--- src/rtl/add_arbiter.sv ---
// add_arbiter
//   Two requesters (0 = execute, 1 = address generation) share one WIDTH-bit
//   adder. A winner is picked each cycle and its result is registered into a
//   single response slot together with its signed-overflow, zero and sign
//   flags. There is one cycle of latency. When both requesters are valid, the
//   grant alternates via a priority pointer.
//
// Ports
//   clk, rst_n                     clock, async active-low reset
//   reqN_valid/ready               request handshake, N = 0,1
//   reqN_a, reqN_b, reqN_sub       signed operands; sub=1 selects a-b
//   rsp_valid/ready                response handshake
//   rsp_id                         owner of the held result
//   rsp_sum                        result modulo 2^WIDTH
//   rsp_of, rsp_zf, rsp_sf         signed overflow / zero / sign of rsp_sum
module add_arbiter #(
  parameter int WIDTH = 64
) (
  input  logic             clk,
  input  logic             rst_n,
  input  logic             req0_valid,
  output logic             req0_ready,
  input  logic [WIDTH-1:0] req0_a,
  input  logic [WIDTH-1:0] req0_b,
  input  logic             req0_sub,
  input  logic             req1_valid,
  output logic             req1_ready,
  input  logic [WIDTH-1:0] req1_a,
  input  logic [WIDTH-1:0] req1_b,
  input  logic             req1_sub,
  output logic             rsp_valid,
  input  logic             rsp_ready,
  output logic             rsp_id,
  output logic [WIDTH-1:0] rsp_sum,
  output logic             rsp_of,
  output logic             rsp_zf,
  output logic             rsp_sf
);

  logic             r_ptr;
  logic             r_valid;
  logic             r_id;
  logic [WIDTH-1:0] r_sum;
  logic             r_of;
  logic             r_zf;
  logic             r_sf;

  logic             w_free;
  logic             w_gnt0;
  logic             w_gnt1;
  logic             w_xfer0;
  logic             w_xfer1;
  logic             w_xfer;
  logic [WIDTH-1:0] w_a;
  logic [WIDTH-1:0] w_b;
  logic             w_sub;
  logic [WIDTH-1:0] w_op_b;
  logic [WIDTH-1:0] w_sum;
  logic             w_of;

  // The slot can take a new result if it is empty or being drained now.
  assign w_free = !r_valid || rsp_ready;

  // Grant uses only the valids and the pointer, never the operands.
  assign w_gnt0 = req0_valid && (!req1_valid || !r_ptr);
  assign w_gnt1 = req1_valid && (!req0_valid ||  r_ptr);

  // The rst_n gate keeps both readys low while reset is held.
  assign w_xfer0 = rst_n && w_free && w_gnt0;
  assign w_xfer1 = rst_n && w_free && w_gnt1;
  assign w_xfer  = w_xfer0 || w_xfer1;

  assign req0_ready = w_xfer0;
  assign req1_ready = w_xfer1;

  // Operand mux in front of the single shared adder.
  assign w_a   = w_gnt1 ? req1_a   : req0_a;
  assign w_b   = w_gnt1 ? req1_b   : req0_b;
  assign w_sub = w_gnt1 ? req1_sub : req0_sub;

  // Subtract is a + ~b + 1; the +1 enters as the carry-in of the same adder.
  // The carry-out is dropped because the sum is only WIDTH bits wide.
  assign w_op_b = w_sub ? ~w_b : w_b;
  assign w_sum  = w_a + w_op_b + {{(WIDTH-1){1'b0}}, w_sub};

  always_comb begin
    w_of = 1'b0;
    if (w_sub)
      w_of = (w_a[WIDTH-1] != w_b[WIDTH-1]) && (w_sum[WIDTH-1] != w_a[WIDTH-1]);
    else
      w_of = (w_a[WIDTH-1] == w_b[WIDTH-1]) && (w_sum[WIDTH-1] != w_a[WIDTH-1]);
  end

  always_ff @(posedge clk or negedge rst_n) begin
    if (!rst_n) begin
      r_ptr   <= 1'b0;
      r_valid <= 1'b0;
      r_id    <= 1'b0;
      r_sum   <= '0;
      r_of    <= 1'b0;
      r_zf    <= 1'b0;
      r_sf    <= 1'b0;
    end else begin
      if (w_xfer) begin
        // Next priority goes to the requester that was not served.
        r_ptr   <= !w_xfer1;
        r_valid <= 1'b1;
        r_id    <= w_xfer1;
        r_sum   <= w_sum;
        r_of    <= w_of;
        r_zf    <= (w_sum == '0);
        r_sf    <= w_sum[WIDTH-1];
      end else if (rsp_ready) begin
        r_valid <= 1'b0;
      end
    end
  end

  assign rsp_valid = r_valid;
  assign rsp_id    = r_id;
  assign rsp_sum   = r_sum;
  assign rsp_of    = r_of;
  assign rsp_zf    = r_zf;
  assign rsp_sf    = r_sf;

endmodule
--- config.mk ---
export PLATFORM = asap7
export DESIGN_NAME = add_arbiter
export DESIGN_NICKNAME = d
export VERILOG_FILES = /design/src/rtl/add_arbiter.sv
export SDC_FILE = /design/constraint.sdc
export NUM_CORES = 1
export LEC_CHECK = 0
export BUFFER_PORTS_ARGS = -buffer_cell BUFx2_ASAP7_75t_R
export CORE_MARGIN = 1
export CORE_UTILIZATION = 54
export CORNER = TC
export CTS_CLUSTER_DIAMETER = 8
export CTS_CLUSTER_SIZE = 14
export DETAILED_ROUTE_END_ITERATION = 10
export HOLD_SLACK_MARGIN = 10.0
export PLACE_DENSITY = 0.81
export SLEW_MARGIN = 20
export SYNTH_ARGS = -nofsm -noshare
export SYNTH_HDL_FRONTEND = slang
export SYNTH_SLANG_ARGS = --single-unit
--- constraint.sdc ---
# times in ps, capacitances in fF
create_clock -name clk -period 910 [get_ports clk]
set_input_delay 182 -clock clk [delete_from_list [all_inputs] [get_ports clk]]
set_output_delay 182 -clock clk [all_outputs]
set_load 2 [all_outputs]
--- asap7_excerpts/config.mk ---
# From asap7/config.mk (excerpt)
# A value set with ?= is a default, which the design's own settings replace.
export DONT_USE_CELLS          = *x1p*_ASAP7* *xp*_ASAP7*
export DONT_USE_CELLS          += SDF* ICG*
export IO_PLACER_H             ?= M4
export IO_PLACER_V             ?= M5
export MIN_ROUTING_LAYER       ?= M2
export MIN_CLK_ROUTING_LAYER   ?= M4
export MAX_ROUTING_LAYER       ?= M7
--- asap7_excerpts/tech.lef ---
# From asap7/lef/asap7_tech_1x_201209.lef (excerpt)
LAYER M2
  TYPE ROUTING ;
  DIRECTION HORIZONTAL ;
  WIDTH 0.018 ;
  PITCH 0.045 0.036 ;
END M2
LAYER M3
  TYPE ROUTING ;
  DIRECTION VERTICAL ;
  PITCH 0.036 ;
  WIDTH 0.018 ;
END M3
LAYER M4
  TYPE ROUTING ;
  DIRECTION HORIZONTAL ;
  PITCH 0.048 ;
  WIDTH 0.024 ;
END M4
LAYER M5
  TYPE ROUTING ;
  DIRECTION VERTICAL ;
  PITCH 0.048 ;
  WIDTH 0.024 ;
END M5
LAYER M6
  TYPE ROUTING ;
  DIRECTION HORIZONTAL ;
  PITCH 0.064 ;
  WIDTH 0.032 ;
END M6
LAYER M7
  TYPE ROUTING ;
  DIRECTION VERTICAL ;
  PITCH 0.064 ;
  WIDTH 0.032 ;
  TYPE ROUTING ;
  DIRECTION VERTICAL ;
END M7
# From asap7/lef/asap7sc7p5t_28_R_1x_220121a.lef (excerpt)
SITE asap7sc7p5t
  CLASS CORE ;
  SIZE 0.054 BY 0.270 ;
END asap7sc7p5t
--- asap7_excerpts/setRC.tcl ---
# From asap7/setRC.tcl (excerpt)
# kohm/um and fF/um, for estimates until the routed wires are extracted.
set_layer_rc -layer M2 -resistance 4.62311E-02 -capacitance 1.84542E-01
set_layer_rc -layer M3 -resistance 3.63251E-02 -capacitance 1.53955E-01
set_layer_rc -layer M4 -resistance 2.03083E-02 -capacitance 1.89434E-01
set_layer_rc -layer M5 -resistance 1.93005E-02 -capacitance 1.71593E-01
set_layer_rc -layer M6 -resistance 1.18619E-02 -capacitance 1.76146E-01
set_layer_rc -layer M7 -resistance 1.25311E-02 -capacitance 1.47030E-01
set_wire_rc -signal -resistance 3.23151E-02 -capacitance 1.73323E-01
set_wire_rc -clock -resistance 5.13971E-02 -capacitance 1.44549E-01
--- asap7_excerpts/cells.lib ---
/* Parts of the Liberty data used for synthesis and timing (excerpt, values as in the source).
   Cells: for some kinds of gate, the type with the most instances after synthesis (run 1). Some
   cells of the worst setup path after synthesis (run 1) are included. Some of that path's arcs have
   their delay table, in full. Further tables are examples, with their first few index points only.
   Units and nominal conditions, the same in each file, are given once. Other cells, attributes and
   tables are omitted. */
/* asap7/lib/NLDM/asap7sc7p5t_AO_RVT_TT_nldm_211120.lib.gz */
library (asap7sc7p5t_AO_RVT_TT_nldm_211120) {
  delay_model : table_lookup;
  capacitive_load_unit (1,ff);
  leakage_power_unit : "1pW";
  time_unit : "1ps";
  voltage_unit : "1V";
  nom_temperature : 25;
  nom_voltage : 0.7;
  operating_conditions (PVT_0P7V_25C) {
    process : 1;
    temperature : 25;
    voltage : 0.7;
  }
  cell (AO21x1_ASAP7_75t_R) {
    area : 0.08748;
    leakage_power () {
      value : 121.333;
    }
    pin (Y) {
      direction : output;
      function : "(A1 * A2) + (B)";
      max_capacitance : 46.08;
    }
    pin (A1) {
      direction : input;
      capacitance : 0.556025;
      rise_capacitance : 0.556025;
      fall_capacitance : 0.547479;
    }
    pin (A2) {
      direction : input;
      capacitance : 0.57002;
      rise_capacitance : 0.57002;
      fall_capacitance : 0.56961;
    }
    pin (B) {
      direction : input;
      capacitance : 0.570737;
      rise_capacitance : 0.56451;
      fall_capacitance : 0.570737;
    }
  }
}
/* asap7/lib/NLDM/asap7sc7p5t_INVBUF_RVT_TT_nldm_220122.lib.gz */
library (asap7sc7p5t_INVBUF_RVT_TT_nldm_211120) {
  lu_table_template (delay_template_7x7_x1) {
    variable_1 : input_net_transition;
    variable_2 : total_output_net_capacitance;
  }
  cell (BUFx2_ASAP7_75t_R) {
    area : 0.0729;
    pin (Y) {
      direction : output;
      function : "A";
      max_capacitance : 92.16;
      timing () {
        related_pin : "A";
        timing_sense : positive_unate;
        timing_type : combinational;
        cell_rise (delay_template_7x7_x1) {
          index_1 ("5, 10, 20, 40, 80, 160, 320");
          index_2 ("1.44, 2.88, 5.76, 11.52, 23.04, 46.08, 92.16");
          values ( \
            "17.1391, 20.4947, 26.5415, 38.1179, 60.9729, 106.576, 197.685", \
            "18.9382, 22.2233, 28.3809, 39.8884, 62.7182, 108.327, 199.436", \
            "22.2077, 25.515, 31.5351, 43.0399, 65.9169, 111.526, 202.637", \
            "27.6291, 31.04, 37.1229, 48.6769, 71.4952, 117.088, 208.215", \
            "34.9755, 38.488, 44.615, 56.2311, 79.1033, 124.755, 215.846", \
            "44.65, 48.4698, 54.6971, 66.3408, 89.2373, 135.164, 226.117", \
            "56.8816, 61.3067, 67.9985, 79.7046, 102.412, 148.057, 239.265" \
          );
        }
      }
    }
    pin (A) {
      direction : input;
      capacitance : 0.534279;
      rise_capacitance : 0.534279;
      fall_capacitance : 0.53423;
    }
  }
  cell (INVx1_ASAP7_75t_R) {
    area : 0.04374;
    leakage_power () {
      value : 51.1588;
    }
    pin (Y) {
      direction : output;
      function : "!A";
      max_capacitance : 46.08;
      timing () {
        related_pin : "A";
        timing_sense : negative_unate;
        timing_type : combinational;
        cell_fall (delay_template_7x7_x1) {
          index_1 ("5, 10, 20, 40, 80, 160, 320");
          index_2 ("0.72, 1.44, 2.88, 5.76, 11.52, 23.04, 46.08");
          values ( \
            "6.00518, 8.39622, 13.0781, 22.4237, 41.1426, 78.379, 153.031", \
            "7.71302, 10.1596, 14.8368, 24.1492, 42.761, 80.0613, 154.617", \
            "10.1061, 13.3743, 18.4017, 27.697, 46.399, 83.5346, 158.105", \
            "13.269, 17.8226, 24.5832, 35.049, 53.655, 90.7296, 165.181", \
            "17.3575, 23.7179, 33.1966, 47.1425, 68.0362, 105.158, 179.514", \
            "22.5185, 31.2389, 44.3655, 63.7283, 92.1292, 134.491, 208.906", \
            "28.6074, 40.4989, 58.5851, 85.3283, 124.678, 182.428, 267.697" \
          );
        }
      }
    }
    pin (A) {
      direction : input;
      capacitance : 0.619928;
      rise_capacitance : 0.619928;
      fall_capacitance : 0.619647;
    }
  }
}
/* asap7/lib/NLDM/asap7sc7p5t_SIMPLE_RVT_TT_nldm_211120.lib.gz */
library (asap7sc7p5t_SIMPLE_RVT_TT_nldm_211120) {
  lu_table_template (delay_template_7x7_x1) {
    variable_1 : input_net_transition;
    variable_2 : total_output_net_capacitance;
  }
  power_lut_template (power_template_7x7_x1) {
    variable_1 : input_transition_time;
    variable_2 : total_output_net_capacitance;
  }
  cell (AND3x1_ASAP7_75t_R) {
    area : 0.08748;
    leakage_power () {
      value : 100.76;
    }
    pin (Y) {
      direction : output;
      function : "(A * B * C)";
      max_capacitance : 46.08;
    }
    pin (A) {
      direction : input;
      capacitance : 0.589755;
      rise_capacitance : 0.589102;
      fall_capacitance : 0.589755;
    }
    pin (B) {
      direction : input;
      capacitance : 0.553015;
      rise_capacitance : 0.553015;
      fall_capacitance : 0.541101;
    }
    pin (C) {
      direction : input;
      capacitance : 0.55229;
      rise_capacitance : 0.55229;
      fall_capacitance : 0.539277;
    }
  }
  cell (AND5x1_ASAP7_75t_R) {
    area : 0.11664;
    pin (Y) {
      direction : output;
      function : "(A * B * C * D * E)";
      max_capacitance : 368.64;
      timing () {
        related_pin : "C";
        timing_sense : positive_unate;
        timing_type : combinational;
        cell_rise (delay_template_7x7_x1) {
          index_1 ("5, 10, 20, 40, 80, 160, 320");
          index_2 ("5.76, 11.52, 23.04, 46.08, 92.16, 184.32, 368.64");
          values ( \
            "59.0264, 82.5559, 128.22, 219.086, 400.656, 763.605, 1489.53", \
            "60.15, 83.6899, 129.354, 220.21, 401.786, 764.723, 1490.66", \
            "62.0912, 85.6268, 131.294, 222.153, 403.737, 766.812, 1492.61", \
            "65.6967, 89.2544, 134.928, 225.783, 407.372, 770.448, 1496.25", \
            "71.9429, 95.6734, 141.4, 232.275, 413.845, 776.784, 1502.72", \
            "81.0108, 104.961, 150.997, 241.989, 423.517, 786.554, 1512.4", \
            "93.1115, 117.179, 163.246, 254.688, 436.609, 799.393, 1525.24" \
          );
        }
      }
    }
    pin (A) {
      direction : input;
      capacitance : 0.515454;
      rise_capacitance : 0.513543;
      fall_capacitance : 0.515454;
    }
    pin (B) {
      direction : input;
      capacitance : 0.467662;
      rise_capacitance : 0.467662;
      fall_capacitance : 0.45698;
    }
    pin (C) {
      direction : input;
      capacitance : 0.466734;
      rise_capacitance : 0.466734;
      fall_capacitance : 0.454886;
    }
    pin (D) {
      direction : input;
      capacitance : 0.468173;
      rise_capacitance : 0.468173;
      fall_capacitance : 0.455267;
    }
    pin (E) {
      direction : input;
      capacitance : 0.505024;
      rise_capacitance : 0.505024;
      fall_capacitance : 0.491115;
    }
  }
  cell (XNOR2x2_ASAP7_75t_R) {
    area : 0.16038;
    leakage_power () {
      value : 236.537;
    }
    pin (Y) {
      direction : output;
      function : "(A * B) + (!A * !B)";
      max_capacitance : 92.16;
      internal_power () {
        related_pin : "B";
        when : "!A";
        rise_power (power_template_7x7_x1) {
          index_1 ("5, 10");
          index_2 ("1.44, 2.88, 5.76");
          values ( \
            "0.489691, 0.497529, 0.505231", \
            "0.485732, 0.493245, 0.500665" \
          );
        }
      }
    }
    pin (A) {
      direction : input;
      capacitance : 0.972655;
      rise_capacitance : 0.968393;
      fall_capacitance : 0.972655;
    }
    pin (B) {
      direction : input;
      capacitance : 0.940348;
      rise_capacitance : 0.940348;
      fall_capacitance : 0.83577;
    }
  }
}
After elaboration in Yosys (flattened, before gate mapping) --
Index checks and enable logic that the tools add are counted.
Word-level totals: register bits after elaboration 70, bits in latches 0, bits in writable memories 0, ROM bits 0, input port bits 263, output and inout port bits 71, logic and storage cells 38, memories 0
Cells by class: add/subtract/negate cells 2, multipliers 0, div/mod/pow operators 0, magnitude comparators 0, eq/ne operators 3, shift operators 0, muxes and demuxes 7, bitwise logic cells 1, reduce and logical (&&, ||, !) cells 18
Operator list (count):
- $mux W64 | 3
- $add A64 B1 Y64 | 1
- $add A64 B64 Y64 | 1
- $logic_not A64 Y1 | 1
- $not A64 Y64 | 1
- $logic_and A1 B1 Y1 | 7
- $logic_not A1 Y1 | 5
- $logic_or A1 B1 Y1 | 4
- $mux W1 | 4
- $ne A1 B1 Y1 | 2
- $reduce_bool A2 Y1 | 1
- $eq A1 B1 Y1 | 1

Logic depth before layout (Yosys ltp) --
Gate-level depths: netlist (run 1).
depth after elaboration 11, mapped depth 24, depth with buffers taken out 17

Worst setup path after synthesis (run 1) --
No wires, ideal clock.
path type input -> register, start point input port req1_sub, end point register r_zf, in the netlist rsp_zf, library setup time 21.1 ps, data arrival time 936.6 ps, data required time 888.9 ps, setup slack -47.7 ps, stages 24, path buffers 7, path through BUFx3 INVx1 OR3x1 BUFx6f NAND2x2 BUFx2 BUFx2 BUFx2 BUFx2 BUFx2 XNOR2x2 FAx1 INVx1 AOI221x1 OR3x1 AO221x1 AO21x1 AO21x1 AO221x1 AO221x1 XNOR2x2 AND5x1 AND5x1 AO32x2
On the way: cells in the longest elaborated chain, start to end 5
RTL lines:
- start, declared | line 30 | input logic req1_sub,
- $mux W1 * | line 79 | assign w_sub = w_gnt1 ? req1_sub : req0_sub;
- $mux W64 | line 83 | assign w_op_b = w_sub ? ~w_b : w_b;
- $add A64 B64 Y64 | line 84 | assign w_sum = w_a + w_op_b + {{(WIDTH-1){1'b0}}, w_sub};
- $add A64 B1 Y64 * | line 84
- $logic_not A64 Y1 * | line 111 | r_zf <= (w_sum == '0);
- end signal, assigned | line 111
- end, declared | line 45 | logic r_zf;
Every way passes the cells marked *; elsewhere a longest branch is shown, timed or not. A chain may end at the register's enable or synchronous reset.

Final worst setup path (run 1) --
start point input port req1_valid, end point register r_zf, in the netlist rsp_zf
On the way: cells in the longest elaborated chain, start to end 7, elaborated cells on any way between the ends 15, classes of those cells add/sub: 2; mux: 4; bitwise: 1; reduce/logical: 8
RTL lines:
- start, declared | line 26 | input logic req1_valid,
- $logic_and A1 B1 Y1 | line 66 | assign w_gnt1 = req1_valid && (!req0_valid || r_ptr);
- $mux W64 | line 78 | assign w_b = w_gnt1 ? req1_b : req0_b;
- $not A64 Y64 | line 83
- $mux W64 | line 83
- $add A64 B64 Y64 | line 84
- $add A64 B1 Y64 | line 84
- $logic_not A64 Y1 | line 111
Parallel ways exist; a longest one is shown, timed or not.

Cells and area after synthesis (run 1), for the excerpt's cell types --
Cells by type:
- AO21x1 | count 302, total area 26.419 sq um
- AND3x1 | count 215, total area 18.808 sq um
- XNOR2x2 | count 182, total area 29.189 sq um
- INVx1 | count 173, total area 7.567 sq um
- BUFx2 | count 120, total area 8.748 sq um
- AND5x1 | count 7, total area 0.816 sq um
- types not in the excerpt (44) | count 1282, total area 162.552 sq um
- total | count 2281, total area 254.100 sq um

Slew, load and delay along the worst setup path after synthesis (run 1) --
No wires, ideal clock.
Launch: path type input -> register, input arrival 182.0 ps
Arc by arc:
- BUFx3 | timing arc A -> Y, transitions rise -> rise, slew at the input 0.0 ps, output load 7.14 fF, arc delay 22.1 ps, arrival at the output 204.1 ps
- INVx1 | timing arc A -> Y, transitions rise -> fall, slew at the input 24.9 ps, output load 0.55 fF, arc delay 10.1 ps, arrival at the output 214.1 ps
- OR3x1 | timing arc B -> Y, transitions fall -> fall, slew at the input 10.4 ps, output load 1.20 fF, arc delay 31.1 ps, arrival at the output 245.2 ps
- BUFx6f | timing arc A -> Y, transitions fall -> fall, slew at the input 15.2 ps, output load 6.38 fF, arc delay 22.2 ps, arrival at the output 267.4 ps
- NAND2x2 | timing arc A -> Y, transitions fall -> rise, slew at the input 12.0 ps, output load 4.89 fF, arc delay 19.9 ps, arrival at the output 287.3 ps
- BUFx2 | timing arc A -> Y, transitions rise -> rise, slew at the input 33.3 ps, output load 7.14 fF, arc delay 38.0 ps, arrival at the output 325.3 ps
- BUFx2 | timing arc A -> Y, transitions rise -> rise, slew at the input 35.2 ps, output load 5.55 fF, arc delay 35.3 ps, arrival at the output 360.6 ps
- BUFx2 | timing arc A -> Y, transitions rise -> rise, slew at the input 28.4 ps, output load 7.87 fF, arc delay 38.1 ps, arrival at the output 398.7 ps
- BUFx2 | timing arc A -> Y, transitions rise -> rise, slew at the input 38.2 ps, output load 9.20 fF, arc delay 43.5 ps, arrival at the output 442.2 ps
- BUFx2 | timing arc A -> Y, transitions rise -> rise, slew at the input 44.0 ps, output load 9.74 fF, arc delay 45.9 ps, arrival at the output 488.1 ps
- XNOR2x2 | timing arc A -> Y, transitions rise -> rise, slew at the input 46.5 ps, output load 1.82 fF, arc delay 32.1 ps, arrival at the output 520.2 ps
- FAx1 | timing arc A -> CON, transitions rise -> fall, slew at the input 14.8 ps, output load 0.62 fF, arc delay 16.8 ps, arrival at the output 537.0 ps
- INVx1 | timing arc A -> Y, transitions fall -> rise, slew at the input 24.6 ps, output load 2.39 fF, arc delay 20.7 ps, arrival at the output 557.7 ps
- AOI221x1 | timing arc A1 -> Y, transitions rise -> fall, slew at the input 26.4 ps, output load 2.96 fF, arc delay 35.7 ps, arrival at the output 593.4 ps
- OR3x1 | timing arc B -> Y, transitions fall -> fall, slew at the input 51.3 ps, output load 0.47 fF, arc delay 36.1 ps, arrival at the output 629.5 ps
- AO221x1 | timing arc A1 -> Y, transitions fall -> fall, slew at the input 11.2 ps, output load 2.07 fF, arc delay 36.4 ps, arrival at the output 665.9 ps
- AO21x1 | timing arc A1 -> Y, transitions fall -> fall, slew at the input 21.1 ps, output load 3.14 fF, arc delay 33.9 ps, arrival at the output 699.8 ps
- AO21x1 | timing arc A2 -> Y, transitions fall -> fall, slew at the input 25.4 ps, output load 1.45 fF, arc delay 27.8 ps, arrival at the output 727.5 ps
- AO221x1 | timing arc B2 -> Y, transitions fall -> fall, slew at the input 14.7 ps, output load 1.45 fF, arc delay 33.7 ps, arrival at the output 761.3 ps
- AO221x1 | timing arc B2 -> Y, transitions fall -> fall, slew at the input 17.1 ps, output load 2.00 fF, arc delay 36.7 ps, arrival at the output 797.9 ps
- XNOR2x2 | timing arc A -> Y, transitions fall -> rise, slew at the input 20.6 ps, output load 1.46 fF, arc delay 33.0 ps, arrival at the output 830.9 ps
- AND5x1 | timing arc C -> Y, transitions rise -> rise, slew at the input 12.7 ps, output load 0.47 fF, arc delay 39.1 ps, arrival at the output 870.0 ps
- AND5x1 | timing arc C -> Y, transitions rise -> rise, slew at the input 14.6 ps, output load 0.42 fF, arc delay 39.2 ps, arrival at the output 909.2 ps
- AO32x2 | timing arc A2 -> Y, transitions rise -> rise, slew at the input 14.2 ps, output load 0.56 fF, arc delay 27.4 ps, arrival at the output 936.6 ps
End of the path: data arrival time 936.6 ps, data required time 888.9 ps, setup slack -47.7 ps

==> results.md, run 1 <==
- Type of the tightest min-delay check: flip-flop to flip-flop
- Port Buffer Count: 333
- Post_cts resized: 0
- Peak VDD IR: 3280 uV
- Largest net degree at the start of global routing: 173
- Share of final-layout standard cells stronger than drive strength 1: 43.0%
- Worst r2r dst: rsp_zf$_DFFE_PN0P_
- Maximum root-to-sink buffer count: 2
- Worst Slack Setup Final: 72.8 ps
- Hold violation count in the final report: 0
- Post-synth top area share: 11.5%
- Y dimension of the die: 23.7 um
- Number of cells in the design after placement: 2,714
- Post-route antenna net violation count: 0
- Synth cell count leaders: 302 x AO21x1_ASAP7_75t_R, 215 x AND3x1_ASAP7_75t_R, 182 x XNOR2x2_ASAP7_75t_R, 173 x INVx1_ASAP7_75t_R, 159 x OA21x2_ASAP7_75t_R
- Number of H-tree levels: 3
- Internal reg-to-reg setup slack: 131 ps
- Worst r2r path cells: 16
- Number of primary I/O pins: 334
- Number of DRC markers after the initial detailed-route iteration: 746
- Count of different cell masters after synthesis: 50
- End point of the critical path: rsp_zf$_DFFE_PN0P_
- Total via count after detailed routing: 23,700
- Power, Total: 1.10 mW
- Clock input transition at the sequential cells of the worst setup and hold paths: 15 ps
- Critical path data arrival time: 872 ps
- Core region area: 468 sq um
- Result of the run: complete, no violations
- Placement-stage cell area: 277 sq um
- Post-route clock skew: 2.45 ps
- Net count of the finished layout: 2,831
- RSZ-0062 raised after global routing: false
- Most area-hungry cell type in the Yosys netlist: XNOR2x2_ASAP7_75t_R
- Total number of placement rows: 80
- Area of all placed cells without fillers: 281 sq um
- Clock period minus worst slack: 837 ps
- Number of warning messages in the yosys log: 1
- Sort of element at the start of the critical path: input pin
- Critical path peak fanout: 83
- Number of pins with negative max-slew slack in the final report: 0
- Switching power as a share of total power: 44.7%
- Synthesized area per cell: 0.111 sq um
- Count of TritonRoute iterations in the first routing pass: 4
- Post-synthesis to final-layout area growth: 10.4%
- Final number of setup-violating endpoints: 0
- First-pass GRT wire length: 10,800 um
- Sum of overflow across all layers after global routing: 0
- Top cells by area, synth: XNOR2x2_ASAP7_75t_R 11%, AO21x1_ASAP7_75t_R 10%, DFFASRHQNx1_ASAP7_75t_R 10%
- Antenna cell count: 0
- Gate power share: 78.2%
- Slew headroom: 14.6%
- Die area: 561 sq um
- Max capacitance violation total: 0
- Clock latency at the later pin of the worst-skew pair: 54 ps
- Maximum clock frequency: 1190 MHz
- Number of post-CTS setup repair buffers: 0
- Via-per-instance ratio: 8.68
- Final clock period utilization by the worst path: 92.0%
- Data required time at the worst endpoint: 945 ps
- Class of the most critical setup path: input pin to flip-flop
- Post-synthesis async set-or-reset flop share: 100%
- Routability Congestion: 0.619
- Post-synthesis register bit count: 69
- Number of standard cells after synthesis: 2,281
- CTS tree: built
- Clock network fraction of total power: 7.0%
- Cell leakage power: 211 nW
- Post-placement setup slack: 67.7 ps
- Half-perimeter wire length after placement: 5830 um
- Transition time at the pin with the least slew margin: 273 ps
- Endpoint type of the worst setup path: flip-flop
- Count leader, synth: AO21x1_ASAP7_75t_R
- Power density over the cells: 3920 mW/mm^2
- Global-route usage over all layers: 14.7%
- Effective utilization at floorplan: 54.3%
- Cts-stage hold buffer count: 0
- Netlist area before placement: 254 sq um
- Post-Layout Cell Count: 2,732
- TritonCTS sink count: 69
- Reg2Reg Launch Point: r_ptr$_DFFE_PN0P_
- Part of the total power dissipated in sequential elements: 14.7%
- CP startpoint: req1_valid
- Dominant register cell in the synthesized netlist: DFFASRHQNx1_ASAP7_75t_R
- Switching power total: 0.492 mW
- Routed WL: 7150 um
- Cts bufs inserted: 9
- Remaining design rule violation count: 0
- Via count of the first global-routing pass: 20,700
- Root Buffer Master: BUFx8_ASAP7_75t_R
- Total Neg Setup Slack: 0 ps
- Wire per inst: 2.62 um
- Internal power component: 0.608 mW
- Width of the die: 23.7 um
- Portion of the post-synthesis area used by sequential elements: 10.3%
kinds of logic after synthesis:
kind of cell,count (synthesis),share of synthesized area [%]
compound gates,817,35.7
simple gates,780,28.3
buf+inv,328,7.82
xor+xnor,265,16.7
flops,69,10.3
fa+ha+maj,21,1.11
other cells,1,0.0172
state kept, by name, summed over array words and instances, names as in the netlist:
| register | count |
|---|---|
| rsp_of | 1 |
| rsp_zf | 1 |
| r_ptr | 1 |
| rsp_sum | 64 |
| rsp_id | 1 |
| rsp_valid | 1 |
layer usage:
| layer | vias to the layer above | track usage, % | wire, um |
|---|---|---|---|
| M7 | - | 0 | 0 |
| M6 | 0 | 0 | 0 |
| M5 | 0 | 2.74 | 234 |
| M4 | 246 | 4.83 | 1150 |
| M3 | 2162 | 27.4 | 3190 |
| M2 | 12500 | 36.9 | 2580 |
| M1 | 8764 | - | - |
per-stage QoR:
step	hold WS [ps]	utilization [%]
after floorplan	55.1	-
after global placement	57.2	59.3
after detailed placement	57.8	59.3
after CTS	57.4	59.8
after global routing	59.3	60.0
final	57.3	60.0
cell type report:
cell class	count	area (sq um)
multi-input cells	1883	208
fillers	2584	187
repair buffers	361	28.5
flip-flops and latches	69	26.2
inverters	174	7.65
well taps	160	4.67
tie cells	69	3.02
clock buffers	10	1.75
clock inverters	6	0.758
critical path: stages:
cell                 delay (ps)
BUFx5_ASAP7_75t_R            21
INVx4_ASAP7_75t_R            24
AO21x2_ASAP7_75t_R           37
BUFx6f_ASAP7_75t_R           35
BUFx10_ASAP7_75t_R           47
BUFx3_ASAP7_75t_R            69
AO21x1_ASAP7_75t_R           29
XNOR2x2_ASAP7_75t_R          46
OR3x1_ASAP7_75t_R            40
INVx1_ASAP7_75t_R            14
NAND2x1_ASAP7_75t_R          12
OR3x1_ASAP7_75t_R            29
AO21x1_ASAP7_75t_R           20
OA211x2_ASAP7_75t_R          35
XNOR2x2_ASAP7_75t_R          31
AND5x1_ASAP7_75t_R           40
AND5x1_ASAP7_75t_R           42
AO32x2_ASAP7_75t_R           29
cell usage in the layout, fill, tap and decap left out, types with 30 or more instances in the layout:
| cell type | instances |
|---|---|
| AND2x2_ASAP7_75t_R | 143 |
| DFFASRHQNx1_ASAP7_75t_R | 69 |
| AO221x1_ASAP7_75t_R | 65 |
| INVx1_ASAP7_75t_R | 173 |
| XOR2x2_ASAP7_75t_R | 80 |
| OAI21x1_ASAP7_75t_R | 47 |
| AND4x1_ASAP7_75t_R | 64 |
| OA21x2_ASAP7_75t_R | 159 |
| OR2x2_ASAP7_75t_R | 30 |
| NAND2x1_ASAP7_75t_R | 100 |
| OR3x1_ASAP7_75t_R | 92 |
| OR4x1_ASAP7_75t_R | 30 |
| OA211x2_ASAP7_75t_R | 74 |
| BUFx2_ASAP7_75t_R | 332 |
| NOR2x1_ASAP7_75t_R | 63 |
| AO21x1_ASAP7_75t_R | 302 |
| XNOR2x2_ASAP7_75t_R | 182 |
| TIEHIx1_ASAP7_75t_R | 69 |
| AND3x1_ASAP7_75t_R | 215 |
| AOI21x1_ASAP7_75t_R | 63 |
how the worst min path moves through the flow:
stage	cells after the start	slack [ps]	start	end
global route	1	59	rsp_id$_DFFE_PN0P_	rsp_id$_DFFE_PN0P_
detailed placement	1	58	rsp_id$_DFFE_PN0P_	rsp_id$_DFFE_PN0P_
floorplan	1	55	rsp_id$_DFFE_PN0P_	rsp_id$_DFFE_PN0P_
CTS	1	57	rsp_id$_DFFE_PN0P_	rsp_id$_DFFE_PN0P_
global placement	1	57	rsp_id$_DFFE_PN0P_	rsp_id$_DFFE_PN0P_
finish	1	57	rsp_id$_DFFE_PN0P_	rsp_id$_DFFE_PN0P_
power groups by stage:
stage	clock (mW)	sequential [mW]	combinational [mW]
finish	0.0776	0.162	0.861
global route	0.0817	0.164	0.895
detailed placement	0	0.165	0.853
CTS	0.0788	0.162	0.855
global placement	0	0.164	0.845
floorplan	0	0.163	0.698
(Power assumes the default switching activity.)
==> run 2: changes to the inputs <==
Settings changed: CORE_UTILIZATION 54 to 30, PLACE_DENSITY 0.81 to default.
==> results.md, run 2 (same netlist as run 1, synthesis figures left out) <==
- Count of TritonRoute iterations in the first routing pass: 4 (unchanged)
- Effective utilization at floorplan: 30.3% (was 54.3%)
- Switching power total: 0.497 mW (was 0.492 mW)
- Internal power component: 0.615 mW (was 0.608 mW)
- Sum of overflow across all layers after global routing: 0 (unchanged)
- Endpoint type of the worst setup path: flip-flop (unchanged)
- Worst r2r dst: rsp_zf$_DFFE_PN0P_ (unchanged)
- Maximum root-to-sink buffer count: 2 (unchanged)
- Routability Congestion: 0.606 (was 0.619)
- CTS tree: built (unchanged)
- CP peak stage delay: 68 ps (was 69 ps)
- Final number of setup-violating endpoints: 0 (unchanged)
- Global-route usage over all layers: 9.66% (was 14.7%)
- Share of final-layout standard cells stronger than drive strength 1: 43.2% (was 43.0%)
- Cell depth of the worst min-delay path: 1 (unchanged)
- Flip-flop count of the largest register after layout: 64 (unchanged)
- Number of primary I/O pins: 334 (unchanged)
- Critical path buffer and inverter count: 4 (was 6)
- Transition time at the pin with the least slew margin: 267 ps (was 273 ps)
- Most frequent standard cell in the layout excluding fill and tap cells: BUFx2_ASAP7_75t_R (unchanged)
- Width of the die: 31.1 um (was 23.7 um)
- M4 routed wirelength: 841 um (was 1150 um)
- Antenna cell count: 0 (unchanged)
- Reg2Reg Launch Point: r_ptr$_DFFE_PN0P_ (unchanged)
- Worst Hold Endpoint: rsp_id$_DFFE_PN0P_ (unchanged)
- Crit-path leading delay family: compound AO/OA/AOI/OAI gates (was buffers and inverters)
- Port Buffer Count: 333 (unchanged)
- Type of the tightest min-delay check: flip-flop to flip-flop (unchanged)
- Result of the run: complete, no violations (unchanged)
- Cell leakage power: 213 nW (was 211 nW)
- Final clock period utilization by the worst path: 94.8% (was 92.0%)
- Power density over the cells: 3910 mW/mm^2 (was 3920 mW/mm^2)
- Routed M3 length: 3610 um (was 3190 um)
- Data required time at the worst endpoint: 945 ps (about the same)
- Sort of element at the start of the critical path: input pin (unchanged)
- Number of H-tree levels: 3 (unchanged)
- Number of post-CTS setup repair buffers: 0 (unchanged)
- Gate power share: 78.2% (about the same)
- Post-route antenna net violation count: 0 (unchanged)
- Internal reg-to-reg setup slack: 134 ps (was 131 ps)
- Y dimension of the die: 31.1 um (was 23.7 um)
- Clock network fraction of total power: 7.2% (was 7.0%)
- Half-perimeter wire length after placement: 6650 um (was 5830 um)
- Slew headroom: 16.4% (was 14.6%)
- Most prevalent standard cell on the critical path: AO21x1_ASAP7_75t_R
- Largest net degree at the start of global routing: 189 (was 173)
- Switching power as a share of total power: 44.7% (about the same)
- Maximum clock frequency: 1160 MHz (was 1190 MHz)
- Via count of the first global-routing pass: 20,300 (was 20,700)
- Net count of the finished layout: 2,840 (was 2,831)
- Worst r2r path cells: 16 (unchanged)
- Number of DRC markers after the initial detailed-route iteration: 663 (was 746)
- Cts-stage hold buffer count: 0 (unchanged)
- Clock latency at the later pin of the worst-skew pair: 54 ps (about the same)
- Total Neg Setup Slack: 0 ps (unchanged)
- Post-synthesis to final-layout area growth: 12.0% (was 10.4%)
- Max capacitance violation total: 0 (unchanged)
- Via-per-instance ratio: 8.04 (was 8.68)
- Critical path's slowest cell: BUFx24_ASAP7_75t_R (was BUFx3_ASAP7_75t_R)
- Series of cell instances along the critical path: BUFx5, BUFx10, BUFx24, BUFx24, AND3x1, AO21x1, AND2x2, OA211x2, AO221x1, AO22x1, AO21x1, OA211x2, AO21x1, XNOR2x2, AOI21x1, AND4x1, AND5x1, AO32x2 (was BUFx5, INVx4, AO21x2, BUFx6f, BUFx10, BUFx3, AO21x1, XNOR2x2, OR3x1, INVx1, NAND2x1, OR3x1, AO21x1, OA211x2, XNOR2x2, AND5x1, AND5x1, AO32x2)
- Wire per inst: 2.84 um (was 2.62 um)
- First-pass GRT wire length: 11,800 um (was 10,800 um)
- Critical path peak fanout: 98 (was 83)
- TritonCTS sink count: 69 (unchanged)
- Number of pins with negative max-slew slack in the final report: 0 (unchanged)
- Fin Hold WS: 56.8 ps (was 57.3 ps)
- Cts bufs inserted: 9 (unchanged)
- Hold violation count in the final report: 0 (unchanged)
- Root Buffer Master: BUFx8_ASAP7_75t_R (unchanged)
- Clock input transition at the sequential cells of the worst setup and hold paths: 15 ps (about the same)
- Total number of placement rows: 107 (was 80)
- Total via count after detailed routing: 22,900 (was 23,700)
- Routed WL: 8080 um (was 7150 um)
- Core region area: 839 sq um (was 468 sq um)
- Hold Startpoint: rsp_id$_DFFE_PN0P_ (unchanged)
- Clock period minus worst slack: 863 ps (was 837 ps)
- Peak VDD IR: 1480 uV (was 3280 uV)
- Post_cts resized: 0 (unchanged)
- Highest-count cells in the layout ignoring fill and taps: 333 x BUFx2_ASAP7_75t_R, 302 x AO21x1_ASAP7_75t_R, 215 x AND3x1_ASAP7_75t_R (was 332 x BUFx2_ASAP7_75t_R, 302 x AO21x1_ASAP7_75t_R, 215 x AND3x1_ASAP7_75t_R)
- Remaining design rule violation count: 0 (unchanged)
- WL M2: 3240 um (was 2580 um)
- Class of the most critical setup path: input pin to flip-flop (unchanged)
- Die area: 967 sq um (was 561 sq um)
- Critical path data arrival time: 898 ps (was 872 ps)
- RSZ-0062 raised after global routing: false (unchanged)
- Post-route clock skew: 3.40 ps (was 2.45 ps)
- Part of the total power dissipated in sequential elements: 14.5% (was 14.7%)
-- run 2: changes by cell type in the layout (fill, tap and decap cells not counted), sizes merged --
| cell | before | now |
|---|---|---|
| CKINVDC | 1 | 0 |
| BUF | 371 | 382 |
| INV | 179 | 178 |
-- run 2: area by class of cell --
class                      count  area, sq um
fill                        4341          555
multi-input combinational   1883          208
timing repair buffer         370         29.6
sequential                    69         26.2
tap                          268         7.81
inverter                     174         7.65
tie                           69         3.02
clock buffer                  12         2.03
clock inverter                 4        0.365
-- run 2: power groups by stage --
stage	sequential [mW]	clock, mW	combinational (mW)
after global placement	0.164	0	0.872
after detailed placement	0.164	0	0.873
after floorplan	0.163	0	0.698
after CTS	0.162	0.0813	0.874
after global routing	0.164	0.0849	0.913
final	0.162	0.0804	0.870
-- run 2: metal layers --
metal / part of all wire (%) / global-route usage, %
M2: 40 / 23.2
M3: 45 / 18.2
M4: 10 / 2.99
M5: 4.7 / 2.89
M6: 0 / 0
M7: 0 / 0
-- run 2: how the worst max path moves through the flow --
stage                     startpoint                  to  slack, ps  cells past startpoint
after CTS                 req1_valid  rsp_zf$_DFFE_PN0P_         85                     18
final                     req1_valid  rsp_zf$_DFFE_PN0P_         47                     18
after global placement    req1_valid  rsp_zf$_DFFE_PN0P_         30                     18
after floorplan             req1_sub  rsp_zf$_DFFE_PN0P_       0.07                     24
after global routing      req1_valid  rsp_zf$_DFFE_PN0P_         51                     18
after detailed placement  req1_valid  rsp_zf$_DFFE_PN0P_         22                     18
-- run 2: through the flow --
| stage | cells | total power, mW | util [%] | worst slack (ps) | cell area [sq um] |
|---|---|---|---|---|---|
| after detailed placement | 2831 | 1.04 | 33.5 | 22.5 | 281 |
| after global placement | 2831 | 1.04 | 33.5 | 29.8 | 281 |
| after CTS | 2847 | 1.12 | 33.8 | 84.7 | 284 |
| final | 2849 | 1.11 | 33.9 | 47.4 | 285 |
| after floorplan | 2349 | 0.861 | - | 0.0708 | 257 |
| after global routing | 2849 | 1.16 | 33.9 | 51.1 | 285 |
==> run 3: changes to the inputs <==
Settings changed: MAX_ROUTING_LAYER from default to M5, RECOVER_POWER from default to 25.
==> results.md, run 3 (same netlist as run 1, synthesis figures left out) <==
- Result of the run: finished, violations left (was complete, no violations)
- Failing checks: setup timing
- Power density over the cells: 3910 mW/mm^2 (about the same)
- Largest net degree at the start of global routing: 164 (was 189)
- Worst Slack Setup Final: -18.8 ps (was 47.4 ps)
- Clock input transition at the sequential cells of the worst setup and hold paths: 16 ps (was 15 ps)
- Routed WL: 8060 um (was 8080 um)
- Sort of element at the start of the critical path: input pin (unchanged)
- Number of H-tree levels: 3 (unchanged)
- Final clock period utilization by the worst path: 102% (was 94.8%)
- Total via count after detailed routing: 23,200 (was 22,900)
- Global-route usage over all layers: 12.5% (was 9.66%)
- Port Buffer Count: 333 (unchanged)
- WL M2: 3280 um (was 3240 um)
- Number of primary I/O pins: 334 (unchanged)
- Count of TritonRoute iterations in the first routing pass: 4 (unchanged)
- Flip-flop count of the largest register after layout: 64 (unchanged)
- CP peak stage delay: 83 ps (was 68 ps)
- Slew headroom: 11.5% (was 16.4%)
- Sum of overflow across all layers after global routing: 0 (unchanged)
- Wire per inst: 2.83 um (was 2.84 um)
- M4 routed wirelength: 803 um (was 841 um)
- Area of all placed cells without fillers: 284 sq um (was 285 sq um)
- Hold violation count in the final report: 0 (unchanged)
- Fin Hold WS: 56.3 ps (was 56.8 ps)
- Share of final-layout standard cells stronger than drive strength 1: 43.1% (was 43.2%)
- Antenna cell count: 0 (unchanged)
- Maximum clock frequency: 1080 MHz (was 1160 MHz)
- First-pass GRT wire length: 11,700 um (was 11,800 um)
- Critical path's slowest cell: BUFx10_ASAP7_75t_R (was BUFx24_ASAP7_75t_R)
- Y dimension of the die: 31.1 um (unchanged)
- Placement-stage cell area: 281 sq um (about the same)
- Root Buffer Master: BUFx8_ASAP7_75t_R (unchanged)
- Core region area: 839 sq um (unchanged)
- Max capacitance violation total: 0 (unchanged)
- Die area: 967 sq um (unchanged)
- Number of DRC markers after the initial detailed-route iteration: 559 (was 663)
- Type of the tightest min-delay check: flip-flop to flip-flop (unchanged)
- Post-Layout Cell Count: 2,844 (was 2,849)
- Highest-count cells in the layout ignoring fill and taps: 333 x BUFx2_ASAP7_75t_R, 302 x AO21x1_ASAP7_75t_R, 215 x AND3x1_ASAP7_75t_R (unchanged)
- Effective utilization at floorplan: 30.3% (unchanged)
- CTS tree: built (unchanged)
- Critical path peak fanout: 88 (was 98)
- Cts-stage hold buffer count: 0 (unchanged)
- Routability Congestion: 0.663 (was 0.606)
- Clock period minus worst slack: 929 ps (was 863 ps)
- Total number of placement rows: 107 (unchanged)
- Width of the die: 31.1 um (unchanged)
- Routed M3 length: 3650 um (was 3610 um)
- TritonCTS sink count: 69 (unchanged)
- Post-route clock skew: 3.18 ps (was 3.40 ps)
- Net count of the finished layout: 2,835 (was 2,840)
- Cts bufs inserted: 9 (unchanged)
- Peak VDD IR: 1130 uV (was 1480 uV)
- Remaining design rule violation count: 0 (unchanged)
- Via count of the first global-routing pass: 20,100 (was 20,300)
- Data required time at the worst endpoint: 944 ps (was 945 ps)
- Most frequent standard cell in the layout excluding fill and tap cells: BUFx2_ASAP7_75t_R (unchanged)
- RSZ-0062 raised after global routing: false (unchanged)
- Final number of setup-violating endpoints: 1 (was 0)
- Number of pins with negative max-slew slack in the final report: 0 (unchanged)
- Half-perimeter wire length after placement: 6660 um (was 6650 um)
- Post-route antenna net violation count: 0 (unchanged)
- Clock latency at the later pin of the worst-skew pair: 54 ps (about the same)
- Post-synthesis to final-layout area growth: 11.6% (was 12.0%)
- Post-placement setup slack: 35.2 ps (was 22.5 ps)
- Number of cells in the design after placement: 2,827 (was 2,831)
- Number of post-CTS setup repair buffers: 0 (unchanged)
- Transition time at the pin with the least slew margin: 283 ps (was 267 ps)
- Maximum root-to-sink buffer count: 2 (unchanged)
- Post_cts resized: 0 (unchanged)
- Series of cell instances along the critical path: BUFx5, INVx4, AO21x2, BUFx10, BUFx10, AO21x1, AND2x2, OA211x2, AO221x1, AO22x1, AO21x1, OA211x2, AO21x1, XNOR2x2, AOI21x1, AND4x1, AND5x1, AO32x2 (was BUFx5, BUFx10, BUFx24, BUFx24, AND3x1, AO21x1, AND2x2, OA211x2, AO221x1, AO22x1, AO21x1, OA211x2, AO21x1, XNOR2x2, AOI21x1, AND4x1, AND5x1, AO32x2)
- Most prevalent standard cell on the critical path: AO21x1_ASAP7_75t_R (unchanged)
- Class of the most critical setup path: input pin to flip-flop (unchanged)
- Number of fill cells in the layout: 4,355 (was 4,341)
- Endpoint type of the worst setup path: flip-flop (unchanged)
- Via-per-instance ratio: 8.15 (was 8.04)
- Power, Total: 1.11 mW (about the same)
- Internal reg-to-reg setup slack: 93 ps (was 134 ps)
- Critical path data arrival time: 963 ps (was 898 ps)
- Cell leakage power: 212 nW (was 213 nW)
==> run 3: cell types whose count changed in the layout (fill, tap and decap cells not counted), sizes merged <==
| cell | before | now |
|---|---|---|
| BUF | 382 | 375 |
| INV | 178 | 180 |
==> run 3: area by class of cell <==
class	count	area [sq um]	area share (%)
tie cells	69	3.02	1.06
repair buffers	365	28.7	10.1
well taps	268	7.81	2.75
multi-input cells	1883	208	73.3
flip-flops and latches	69	26.2	9.22
inverters	174	7.65	2.70
clock buffers	10	1.78	0.627
clock inverters	6	0.554	0.195
==> run 3: path summary, 6_finish.rpt <==
kind / start / endpoint / cells after the start
hold / removal: rsp_id$_DFFE_PN0P_ / rsp_id$_DFFE_PN0P_ / 1
min in group asynchronous: rst_n / rsp_sum[61]$_DFFE_PN0P_ / 1
setup / recovery: req1_valid / rsp_zf$_DFFE_PN0P_ / 18
hold reg to reg: rsp_id$_DFFE_PN0P_ / rsp_id$_DFFE_PN0P_ / 1
max in group asynchronous: rst_n / rsp_sum[56]$_DFFE_PN0P_ / 2
setup reg to reg: r_ptr$_DFFE_PN0P_ / rsp_zf$_DFFE_PN0P_ / 16
==> run 3: worst max-delay path, delay by kind of cell <==
kind | cells | cell delay (ps)
buf+inv | 4 | 178
xor+xnor | 1 | 32
simple gates | 3 | 102
compound gates | 10 | 329
==> run 3: stage by stage <==
| step | setup TNS [ps] | util (%) |
|---|---|---|
| after global placement | 0 | 33.5 |
| after global routing | 0 | 33.8 |
| final | -18.8 | 33.8 |
| after CTS | 0 | 33.7 |
| after detailed placement | 0 | 33.5 |
| after floorplan | 0 | - |
==> run 3: report_power, final <==
part	switching, mW	leakage, nW	internal (mW)
registers	0.0139	12.3	0.148
clock network	0.0376	3.12	0.0416
logic	0.449	196	0.420
total	0.500	212	0.610
==> run 3: metal layers <==
metal / vias to the layer above / GRT usage [%] / share of wire (%)
M7: - / - / 0
M6: 0 / - / 0
M5: 0 / 2.39 / 3.9
M4: 257 / 2.70 / 10
M3: 1470 / 18.4 / 45
M2: 12700 / 23.3 / 41
M1: 8774 / - / -
